**src/rtl/timer_bank.sv**
```systemverilog
// Bank of independent countdown channels decremented by a free-running 1 Hz tick.
// Optional macro TIMER_BANK_BLINK_EN adds a per-channel blink output driven while a channel is expired.
module timer_bank #(
  parameter int CLK_HZ   = 100_000_000,
  parameter int CHANNELS = 4,
  parameter int COUNT_W  = 4
) (
  input  logic                          clock,
  input  logic                          reset,
  input  logic [CHANNELS-1:0]           start,
  input  logic [CHANNELS-1:0]           cancel,
  input  logic [CHANNELS-1:0]           pause,
  input  logic [CHANNELS*COUNT_W-1:0]   value,
  output logic                          tick_1hz,
  output logic                          tick_2hz,
  output logic [CHANNELS*COUNT_W-1:0]   count,
  output logic [CHANNELS-1:0]           running,
  output logic [CHANNELS-1:0]           expired,
  output logic [CHANNELS-1:0]           expire_pulse
`ifdef TIMER_BANK_BLINK_EN
  ,
  output logic [CHANNELS-1:0]           blink
`endif
);

  localparam int HALF_HZ = CLK_HZ / 2;
  localparam int DIV1_W  = $clog2(CLK_HZ);
  localparam int DIV2_W  = $clog2(HALF_HZ);

  typedef enum logic [1:0] {IDLE, RUN, PAUSE, EXPIRED} state_t;

  logic [DIV1_W-1:0] div1_reg;
  logic [DIV2_W-1:0] div2_reg;
  logic              tick1_reg;
  logic              tick2_reg;

  // Ticks are registered one count early so they are high exactly while the divider sits at its last value.
  always_ff @(posedge clock or posedge reset) begin
    if (reset) begin
      div1_reg  <= '0;
      div2_reg  <= '0;
      tick1_reg <= 1'b0;
      tick2_reg <= 1'b0;
    end else begin
      div1_reg  <= (div1_reg == DIV1_W'(CLK_HZ - 1)) ? '0 : div1_reg + 1'b1;
      div2_reg  <= (div2_reg == DIV2_W'(HALF_HZ - 1)) ? '0 : div2_reg + 1'b1;
      tick1_reg <= (div1_reg == DIV1_W'(CLK_HZ - 2));
      tick2_reg <= (div2_reg == DIV2_W'(HALF_HZ - 2));
    end
  end

  assign tick_1hz = tick1_reg;
  assign tick_2hz = tick2_reg;

  genvar gi;
  generate
    for (gi = 0; gi < CHANNELS; gi++) begin : g_chan
      state_t             state_reg, state_next;
      logic [COUNT_W-1:0] count_reg, count_next, load_val;
      logic               pulse_reg, pulse_next;
      logic               running_reg, expired_reg;

      assign load_val = value[gi*COUNT_W +: COUNT_W];

      // Priority: start > cancel > pause > tick.
      always_comb begin
        state_next = state_reg;
        count_next = count_reg;
        pulse_next = 1'b0;
        if (start[gi]) begin
          count_next = load_val;
          if (load_val == '0) begin
            state_next = EXPIRED;
            pulse_next = 1'b1;
          end else begin
            state_next = pause[gi] ? PAUSE : RUN;
          end
        end else if (cancel[gi]) begin
          state_next = IDLE;
          count_next = '0;
        end else begin
          case (state_reg)
            RUN: begin
              if (pause[gi]) begin
                state_next = PAUSE;
              end else if (tick1_reg && count_reg != '0) begin
                count_next = count_reg - 1'b1;
                if (count_reg == COUNT_W'(1)) begin
                  state_next = EXPIRED;
                  pulse_next = 1'b1;
                end
              end
            end
            PAUSE:   if (!pause[gi]) state_next = RUN;
            EXPIRED: count_next = '0;
            default: ;
          endcase
        end
      end

      always_ff @(posedge clock or posedge reset) begin
        if (reset) begin
          state_reg   <= IDLE;
          count_reg   <= '0;
          pulse_reg   <= 1'b0;
          running_reg <= 1'b0;
          expired_reg <= 1'b0;
        end else begin
          state_reg   <= state_next;
          count_reg   <= count_next;
          pulse_reg   <= pulse_next;
          running_reg <= (state_next == RUN) || (state_next == PAUSE);
          expired_reg <= (state_next == EXPIRED);
        end
      end

      assign count[gi*COUNT_W +: COUNT_W] = count_reg;
      assign running[gi]      = running_reg;
      assign expired[gi]      = expired_reg;
      assign expire_pulse[gi] = pulse_reg;

`ifdef TIMER_BANK_BLINK_EN
      logic blink_reg;

      // Blink starts low on entry to EXPIRED and flips on each half-second tick while there.
      always_ff @(posedge clock or posedge reset) begin
        if (reset) begin
          blink_reg <= 1'b0;
        end else if (state_next == EXPIRED) begin
          if (state_reg == EXPIRED && tick2_reg) blink_reg <= ~blink_reg;
        end else begin
          blink_reg <= 1'b0;
        end
      end

      assign blink[gi] = blink_reg;
`endif
    end
  endgenerate

endmodule

```
**config.mk**
```make
export PLATFORM = asap7
export DESIGN_NAME = timer_bank
export DESIGN_NICKNAME = d
export VERILOG_FILES = /design/src/rtl/timer_bank.sv
export SDC_FILE = /design/constraint.sdc
export NUM_CORES = 1
export LEC_CHECK = 0
export ABC_AREA = 1
export ABC_CLOCK_PERIOD_IN_PS = 580
export BUFFER_PORTS_ARGS = -buffer_cell BUFx2_ASAP7_75t_R
export CORE_MARGIN = 2.5
export CORE_UTILIZATION = 45
export CORNER = TC
export CTS_CLUSTER_SIZE = 28
export DETAILED_ROUTE_END_ITERATION = 10
export GPL_TIMING_DRIVEN = 0
export REMOVE_ABC_BUFFERS = 1
export SLEW_MARGIN = 20
export SYNTH_ARGS = -nofsm -noshare
export SYNTH_HDL_FRONTEND = slang
export SYNTH_SLANG_ARGS = --single-unit
```
**constraint.sdc**
```tcl
# times in ps, capacitances in fF
create_clock -name clock -period 580 [get_ports clock]
set_input_delay 87 -clock clock [delete_from_list [all_inputs] [get_ports clock]]
set_output_delay 87 -clock clock [all_outputs]
set_load 2 [all_outputs]
```
=== Word level (Yosys, flattened, before mapping) ===
Index checks and enable logic that the tools add are counted.

* Add/subtract/negate cells: 6
* Eq/ne operators: 40
* Reduce and logical (&&, ||, !) cells: 24
* Mux-type cells: 86

{| class="wikitable"
|+ Operators with widths
! cell !! count
|-
| two-way mux 2 bit || 32
|-
| two-way mux 4 bit || 16
|-
| equality test 27 bit (second input constant) || 2
|-
| equality test 26 bit (second input constant) || 2
|-
| equality test 2 bit (second input constant) || 16
|-
| != test 4 bit (second input constant) || 8
|-
| one-hot mux 4 bit (2 select lines) || 4
|-
| nonzero test 4 bit || 8
|-
| two-way mux 1 bit || 28
|-
| adder 27 x 1 -> 27 bit (second input constant) || 1
|-
| two-way mux 27 bit || 1
|-
| adder 26 x 1 -> 26 bit (second input constant) || 1
|-
| two-way mux 26 bit || 1
|-
| equality test 2 x 1 -> 1 bit (second input constant) || 8
|-
| equality test 4 x 1 -> 1 bit (second input constant) || 4
|-
| zero test 4 bit || 4
|-
| one-hot mux 2 bit (2 select lines) || 4
|-
| subtractor 4 x 1 -> 4 bit (second input constant) || 4
|-
| AND reduction 3 bit || 4
|-
| logical AND 1 bit || 4
|-
| logical OR 1 bit || 4
|}

* Flip-flop bits (word level): 91
* Word-level logic and storage cells: 180

=== Depth between registers and ports, before layout ===
Gate-level depths: netlist of run 1.

* Depth after elaboration: 9
* Mapped depth: 9

=== Worst setup path before layout of run 1 ===
Ideal clock, no wire load.

* Path type: reg2reg
* Start: reg div2_reg[0]
* End: reg div2_reg[19]
* Setup time: 21.1 ps
* Arrival time: 238.4 ps
* Data required time: 558.9 ps
* Path buffers: 0
* Period minus slack after synthesis: 259.5 ps
* Stages on the path, launching flop included: 8
* Slack: 320.5 ps
* Cell sequence: DFFASRHQNx1 > NOR2x2 > NAND2x2 > NOR2x2 > NAND2x2 > NOR2x1 > XOR2x2 > NOR2x2

* Word-level cells in the longest chain between the ends: 2
* Elaborated cells on any way between the ends: 3
* Those cells by class: add/sub: 1; eq/ne: 1; mux: 1

{| class="wikitable"
|+ RTL lines
! what !! RTL line !! RTL
|-
| from (decl) || 33 || <nowiki>logic [DIV2_W-1:0] div2_reg;</nowiki>
|-
| from (signal assigned) || 46 || <nowiki>div2_reg <= (div2_reg == DIV2_W'(HALF_HZ - 1)) ? '0 : div2_reg + 1'b1;</nowiki>
|-
| adder 26 x 1 -> 26 bit / equality test 26 bit (equally long branches) || 46 ||
|-
| two-way mux 26 bit (*) || 46 ||
|}

Mark *: on every way between the ends. The rest lies on a longest branch, timed or not.
A chain may end at the register's enable or synchronous reset.

=== Worst setup path in the final report of run 1 ===
* Start: reg g_chan[3].count_reg[2]
* End: out count[14]

{| class="wikitable"
|+ RTL lines
! what !! RTL line !! RTL
|-
| from (decl) || 59 || <nowiki>logic [COUNT_W-1:0] count_reg, count_next, load_val;</nowiki>
|-
| from (signal assigned) || 110 || <nowiki>count_reg <= count_next;</nowiki>
|-
| to (decl) || 16 || <nowiki>output logic [CHANNELS*COUNT_W-1:0] count,</nowiki>
|}

No word-level cell between the ends.

==> results.toml, run 1 <==
[cts]
hold_buffers = 0
clock_latency_ps = 66
cts_inserted_buffers = 9
ctsResizeCount = 0
numClockSinks = 91
cts.clk_slew.worst_paths_ps = 28
cts_setup_buffers = 0
cts_root_buf = "BUFx4"
cts-htree-levels = 3
cts_tree = "done"
cts_buffer_depth = 2

[logic_synthesis]
yosys_warnings = 1
postSynthAreaPerCell_um2 = 0.130
synthCells = 686
async_flop_share = 1.00
ys_seq_area_frac = 0.386
synth_flop_cell = "DFFASRHQNx1"
syn_area_um2 = 89.5
ys_types = 31
synth-seq-cells = 91

[placed_design]
hpwl_um = 1310
gp_congestion = 0.575
pre_cts_ws_ps = 301
portBuffers = 59
dp.cells = 916

[power_and_ir_drop]
seqPwrFrac = 0.423
vdd_drop_max_v = 0.00116
p_sw_w = 0.000111
p_int_w = 0.000209
p_per_area_nw_per_um2 = 3160
p_clk_frac = 0.363
switching_share = 0.348
combPwrFrac = 0.213
total_leakage_power_nw = 67.8

[critical_path]
cp-end-kind = "output port"
reg2reg_depth = 7
startpoint_type = "register"
critical_path_required_ps = 493
arrival_ps = 199
crit_fanout = 4
path_class = "reg -> out"

[global_routing]
first_global_vias = 5579
grt_pass1_wl_um = 2640
grt-ovfl-total = 0
grt_max_degree = 39
grt.total_usage = 0.0546

[timing]
slew_viol_final = 0
tns_ps = 0
finalCritPeriodShare = 0.493
fmax_mhz = 3500
grt_setup_unrepaired = "false"
finalHoldViolations = 0
worst_hold_slack_ps = 30.6
relSlewSlack = 0.727
worst_pin_slew_ps = 87.4
setup-violations-final = 0
fin_crit_ps = 286
finClkSkew_ps = 4.54
setup_slack_ps = 294

[drt]
wl_per_cell_um = 1.74
drt-pass1-iter-count = 4
drc = 0
ant_nets = 0
totalWireLength_um = 1620
vias_per_cell = 6.19
initialDrtViolationCount = 93
num_vias = 5767

[floorplan]
start_util = 0.463
dieArea_um2 = 365
die_x_um = 19.1
core_um2 = 193
die_h_um = 19.1
fp-row-count = 51
ios = 60

[layout]
final_cells = 931
final_nets = 855
synthToLayoutAreaGrowth_pct = 13.2
drive_above_1_share = 0.207
antenna_cells = 0
largest_reg_flops = 27

[worst_hold_path]
worst_hold_path_type = "in -> async"

[run_status]
outcome = "complete, no violations"

[job]
cap_violations = 0
## layer usage
metal / track usage / up-vias / wire, µm
M1: - / 2317 / -
M2: 0.131 / 3216 / 717
M3: 0.107 / 194 / 767
M4: 0.0105 / 40 / 89
M5: 0.0163 / 0 / 48
M6: 0 / 0 / 0
M7: 0 / - / 0
## Yosys cell counts (2+ instances only)
cell         count  area, µm²
INVx1          112       4.90
NAND2x1         76       6.65
NOR2x1         132       11.5
OA21x2          11       1.12
AND5x1           3      0.350
AND3x1          17       1.49
NOR2x2          10       1.46
OR3x1           11      0.962
DFFASRHQNx1     91       34.5
AO22x1           4      0.525
NAND3x1         19       3.05
OR4x1           10       1.02
AND4x1           4      0.408
NAND2x2          5      0.729
AO32x1           8      0.933
NOR3x1          10       1.60
AO21x1          22       1.92
AND2x2          28       2.45
BUFx3            6      0.525
OR2x2            2      0.175
OAI21x1         16       1.87
XNOR2x2          8       1.28
XOR2x2          29       4.65
BUFx2           16       1.17
AOI21x1         30       3.50
## logic make-up after synthesis
logic type                Yosys count  share of synthesized area
and+or+nand+nor                   327                      0.356
buffers and inverters             136                     0.0759
AOI/OAI and AO/OA                  93                      0.113
DFF                                91                      0.386
xor gates and xnor gates           38                     0.0683
other                               1                   0.000489
## final timing paths
path,endpoint,slack [ps],from
setup reg to reg,div2_reg[19],298,div2_reg[0]
setup / recovery,count[14],294,g_chan[3].count_reg[2]
hold / removal,div1_reg[20],31,reset
min in group clock,g_chan[1].count_reg[3],39,value[7]
max in group asynchronous,div2_reg[23],446,reset
hold reg to reg,div1_reg[0],60,div1_reg[0]
## power by group through the flow
stage / sequential, W / combinational (W) / clock (W)
after floorplan: 0.000139 / 0.0000508 / 0
after global placement: 0.000140 / 0.0000666 / 0
after detailed placement: 0.000139 / 0.0000687 / 0
after CTS: 0.000136 / 0.0000689 / 0.000119
after global routing: 0.000136 / 0.0000726 / 0.000124
final: 0.000135 / 0.0000683 / 0.000116
## critical path: stages (launching register included)
cell         delay (ps)
DFFASRHQNx1          80
INVx1                26
BUFx2                27
## placed cells by master (no fill, tap or decap), types with 4 or more instances in the layout
cell	instances
NAND3x1	19
DFFASRHQNx1	91
BUFx4	9
BUFx2	60
NOR2x1	132
AO32x1	8
AOI21x1	30
TIEHIx1	91
NAND2x2	5
NOR3x1	10
XOR2x2	29
AND3x1	17
OAI21x1	16
AO21x1	22
OR4x1	10
AND4x1	4
XNOR2x2	8
AND2x2	28
NOR2x2	10
INVx1	111
OA21x2	11
NAND2x1	76
OR3x1	11
AO22x1	4
## through the flow
step                       util  area [µm²]  total power [W]
after floorplan               -        91.6         0.000190
after global placement    0.511        98.8         0.000206
after detailed placement  0.515        99.5         0.000208
after CTS                 0.524         101         0.000323
after global routing      0.524         101         0.000333
final                     0.524         101         0.000320
## cell type report
class	instances	area, µm²
multi-input combinational	458	48.1
tie	91	3.98
clock inverter	2	0.204
timing repair buffer	61	4.94
sequential	91	34.5
clock buffer	13	1.57
fill	1051	92.0
tap	102	2.97
inverter	113	4.99
Note: power is estimated with default switching activity, not from simulation.
==> run 2, diff against run 1 <==
ABC_CLOCK_PERIOD_IN_PS = 250   (was 580)
PLACE_DENSITY = 0.67   (was unset)
clock period = 250 ps   (was 580 ps; I/O delays follow)
==> run 2 against run 1 <==
  * The flow now finishes with violations (setup timing)
  * Flip-flop and latch count unchanged
  * Core utilization increased by 4.5 points
  * Die area unchanged
  * Sequential power increased by 130%
  * Clock skew decreased by 0.21 ps
  * Final cell count increased by 9.2%
  * Critical path depth increased by 5
  * Combinational power increased by 150%
  * Hold slack got worse by 26 ps
  * Count of clock-buffer cells in the layout decreased by 3
  * Total power increased by 130%
  * Critical endpoint is now div2_reg[19]
  * Largest cell class unchanged
  * Highest routed layer unchanged
==> results.toml, run 2 (synthesized netlist as in run 1, its figures left out) <==
[critical_path]
path_class = "reg -> reg"
crit_fanout = 6
startpoint_type = "register"
critical_path_required_ps = 301
arrival_ps = 308
cpPeakStageDelay_ps = 67
critPathLaunch = "div2_reg[3]"
r2r-start = "div2_reg[3]"
cp-end-kind = "register"
worstPathCellList = "NOR2x1 -> NAND2x2 -> NOR2x2 -> NAND2x2 -> NOR2x1 -> XOR2x2 -> NOR2x2"
slowest_stage = "DFFASRHQNx1"

[floorplan]
die_h_um = 19.1
core_um2 = 193
die_x_um = 19.1
start_util = 0.463
ios = 60
fp-row-count = 51
dieArea_um2 = 365

[drt]
num_vias = 6232
drc = 0
wl_m4_um = 109
totalWireLength_um = 1780
ant_nets = 0
initialDrtViolationCount = 74
vias_per_cell = 6.13
wl_m3_um = 924
drt-pass1-iter-count = 4
wl_per_cell_um = 1.75
wl_m2_um = 708

[power_and_ir_drop]
vdd_drop_max_v = 0.00264
p_clk_frac = 0.348
p_per_area_nw_per_um2 = 6750
p_sw_w = 0.000276
total_leakage_power_nw = 84.2
switching_share = 0.372
p_int_w = 0.000466
seqPwrFrac = 0.423
p_total_w = 0.000742
combPwrFrac = 0.229

[placed_design]
hpwl_um = 1350
gp_congestion = 0.546
dp.cells = 916
portBuffers = 59

[layout]
synthToLayoutAreaGrowth_pct = 22.8
final_util = 0.568
final_cell_mix = "NOR2x1, INVx1, DFFASRHQNx1, TIEHIx1, BUFx2"
antenna_cells = 0
drive_above_1_share = 0.302
final_nets = 940
largest_reg_flops = 27
final_common_cell = "NOR2x1"
final_cells = 1017

[timing]
setup-violations-final = 6
slew_viol_final = 0
grt_setup_unrepaired = "true"
finClkSkew_ps = 4.33
worst_pin_slew_ps = 99.2
fmax_mhz = 3900
tns_ps = -12.3
relSlewSlack = 0.690
setup_slack_ps = -6.50
finalCritPeriodShare = 1.03
fin_crit_ps = 257
worst_hold_slack_ps = 4.85
finalHoldViolations = 0

[cts]
cts_buffer_depth = 2
cts.clk_slew.worst_paths_ps = 29
cts_inserted_buffers = 9
clock_latency_ps = 67
cts-htree-levels = 3
numClockSinks = 91
cts_tree = "done"
cts_root_buf = "BUFx4"

[worst_hold_path]
hp-start = "value[13]"
worst_hold_path_type = "in -> reg"

[run_status]
violations = "setup timing"
outcome = "complete, but fails checks"

[global_routing]
grt-ovfl-total = 0
first_global_vias = 5934
grt_pass1_wl_um = 2880
grt.total_usage = 0.0592
grt_max_degree = 39

[job]
cap_violations = 0
-- run 2: final timing paths --
path,endpoint,slack (ps),cells after the start
max,div2_reg[19],-7,7
min,g_chan[3].pulse_reg,5,3
max reg2reg,div2_reg[19],-7,7
min reg2reg,div2_reg[24],66,1
max in group asynchronous,div2_reg[17],110,6
min in group asynchronous,div1_reg[17],18,4
-- run 2: repair_timing --
action	4_1_cts	5_1_grt
endpoints found under the setup margin	28	34
setup buffers	43	26
pin swaps	8	19
endpoints found under the hold margin	36	4
hold buffers	13	5
resized for setup	4	17
-- run 2: final cells by class --
cell class,count,area [µm²]
clock buffers,10,1.12
clock inverters,6,0.773
fillers,987,83.4
inverters,113,5.06
multi-input cells,458,49.2
flip-flops and latches,91,34.5
well taps,102,2.97
tie cells,91,3.98
repair buffers,146,12.3
-- run 2: layer usage --
layer / vias up / track usage / part of all wire
M7: - / 0 / 0
M6: 0 / 0 / 0
M5: 0 / 0.0146 / 0.022
M4: 42 / 0.0113 / 0.061
M3: 252 / 0.124 / 0.52
M2: 3452 / 0.135 / 0.40
M1: 2486 / - / -
-- run 2: worst max-delay path: cells and delay by family, from the launching register on --
| kind | cells | cell delay, ps |
|---|---|---|
| simple gates | 6 | 138 |
| flops | 1 | 67 |
| xor+xnor | 1 | 33 |
-- run 2: power by group through the flow --
stage / combinational (W) / clock [W] / sequential, W
3_3_place_gp: 0.000155 / 0 / 0.000324
3_5_place_dp: 0.000160 / 0 / 0.000324
2_1_floorplan: 0.000118 / 0 / 0.000322
6_report: 0.000170 / 0.000258 / 0.000314
5_1_grt: 0.000180 / 0.000274 / 0.000315
4_1_cts: 0.000164 / 0.000262 / 0.000315
-- run 2: through the flow --
stage / cell area, µm² / setup WS [ps]
after floorplan: 91.6 / -27.4
after global placement: 98.8 / -115
after detailed placement: 99.5 / -30.9
after CTS: 106 / -3.18
after global routing: 110 / -16.8
final: 110 / -6.50
==> run 3, diff against run 2 <==
--- a/constraint.sdc
+++ b/constraint.sdc
@@ -4,2 +4,2 @@
 set_output_delay 37.5 -clock clock [all_outputs]
-set_load 2 [all_outputs]
+set_load 10 [all_outputs]
==> run 3 against run 2 <==
  * Highest routed layer unchanged
  * The flow still finishes with violations (setup timing)
  * Core utilization up 0.89 points
  * Via count up 0.18%
  * Flip-flop and latch count unchanged
  * Register-to-register slack about the same
  * Non-clock buffer count up 15
  * Design area up 1.6%
  * Critical path depth unchanged
  * Maximum frequency down 0.41%
==> results.toml, run 3 (synthesized netlist as in run 1, its figures left out) <==
[run_status]
outcome = "complete, but fails checks"
violations = "setup timing"

[power_and_ir_drop]
vdd_drop_max_v = 0.00268
total_leakage_power_nw = 87.0
p_per_area_nw_per_um2 = 7150
p_total_w = 0.000798

[critical_path]
r2r-start = "div2_reg[3]"
startpoint_type = "register"
arrival_ps = 308
crit_fanout = 6
critPathLaunch = "div2_reg[3]"
critical_path_required_ps = 301
reg2reg_to = "div2_reg[19]"
cp-end-kind = "register"
rrSetupSlack_ps = -8
path_class = "reg -> reg"
reg2reg_depth = 7

[drt]
ant_nets = 0
drc = 0
num_vias = 6243
totalWireLength_um = 1800
wl_m4_um = 106
wl_m2_um = 711
wl_m3_um = 936
drt-pass1-iter-count = 4
wl_per_cell_um = 1.74
initialDrtViolationCount = 91
vias_per_cell = 6.05

[worst_hold_path]
hold_depth = 3
whs_endpoint = "g_chan[3].pulse_reg"
hp-start = "start[3]"
worst_hold_path_type = "in -> reg"

[timing]
finalCritPeriodShare = 1.03
grt_setup_unrepaired = "true"
fmax_mhz = 3880
fin_crit_ps = 258
setup-violations-final = 4
slew_viol_final = 0
worst_pin_slew_ps = 98.7
relSlewSlack = 0.692
finalHoldViolations = 0
setup_slack_ps = -7.55
finClkSkew_ps = 4.40

[global_routing]
grt-ovfl-total = 0
grt_max_degree = 39
grt.total_usage = 0.0597
grt_pass1_wl_um = 2910
first_global_vias = 5990

[layout]
drive_above_1_share = 0.317
largest_reg_flops = 27
area.sequential_um2 = 34.5
fill_cells = 980
antenna_cells = 0
synthToLayoutAreaGrowth_pct = 24.8
final_area_um2 = 112
final_cells = 1032
multi_input_area_um2 = 49.5
final_nets = 955
final_common_cell = "NOR2x1"
final_cell_mix = "NOR2x1, INVx1, DFFASRHQNx1, TIEHIx1, BUFx3"

[cts]
numClockSinks = 91
cts_tree = "done"
clock_latency_ps = 67
cts-htree-levels = 3
cts.clk_slew.worst_paths_ps = 29
cts_inserted_buffers = 9
cts_root_buf = "BUFx4"
cts_buffer_depth = 2

[floorplan]
dieArea_um2 = 365
core_um2 = 193
fp-row-count = 51
die_h_um = 19.1
die_x_um = 19.1
ios = 60
start_util = 0.463

[placed_design]
gp_congestion = 0.546
dp.cells = 916
portBuffers = 59
postPlaceCellArea_um2 = 99.5
hpwl_um = 1350

[job]
cap_violations = 0
-- run 3: worst max-delay path by stage --
stage	to	slack, ps	depth (start not counted)
global route	div2_reg[19]	-18	7
detailed placement	div2_reg[19]	-31	7
floorplan	div1_reg[0]	-27	1
global placement	div2_reg[24]	-115	2
CTS	div2_reg[19]	-7	7
finish	div2_reg[19]	-8	7
-- run 3: report_power, final --
group	total (W)	leakage [nW]	internal (W)	switching [W]
Sequential	0.000308	14.0	0.000294	0.0000140
Combinational	0.000233	70.9	0.0000861	0.000147
Clock	0.000258	2.06	0.0000955	0.000162
Total	0.000798	87.0	0.000476	0.000323
-- run 3: per-layer routing --
| layer | global-route usage | vias up | part of all wire |
|---|---|---|---|
| M1 | - | 2515 | - |
| M2 | 0.135 | 3447 | 0.40 |
| M3 | 0.126 | 239 | 0.52 |
| M4 | 0.0110 | 42 | 0.059 |
| M5 | 0.0148 | 0 | 0.024 |
| M6 | 0 | 0 | 0 |
| M7 | 0 | - | 0 |
-- run 3: cell type report --
cell class                      count  share of cell area
Clock inverter                      6             0.00692
Multi-Input combinational cell    458               0.443
Timing Repair Buffer              161               0.123
Inverter                          113              0.0455
Tap cell                          102              0.0266
Tie cell                           91              0.0357
Clock buffer                       10              0.0101
Sequential cell                    91               0.309
-- run 3: metrics by stage --
step	hold slack, ps	TNS (ps)	setup WS [ps]	util
2_1_floorplan	41.8	-2538	-27.4	-
3_3_place_gp	58.7	-10189	-115	0.511
3_5_place_dp	59.6	-392	-30.9	0.515
4_1_cts	0.192	-8.79	-6.64	0.555
5_1_grt	0.799	-97.1	-18.2	0.577
6_report	2.67	-11.5	-7.55	0.577
-- run 3: worst max-delay path, stage by stage (launching register included) --
cell and delay [ps]:
DFFASRHQNx1 67, NOR2x1 25, NAND2x2 28, NOR2x2 24
NAND2x2 28, NOR2x1 24, XOR2x2 33, NOR2x2 9
-- run 3: timing repair --
action	in CTS	in global routing
endpoints found under the setup margin	37	39
hold buffers	13	5
hold endpoints to repair	36	4
setup buffers	52	32
resized for setup	8	23
pin swaps	8	22
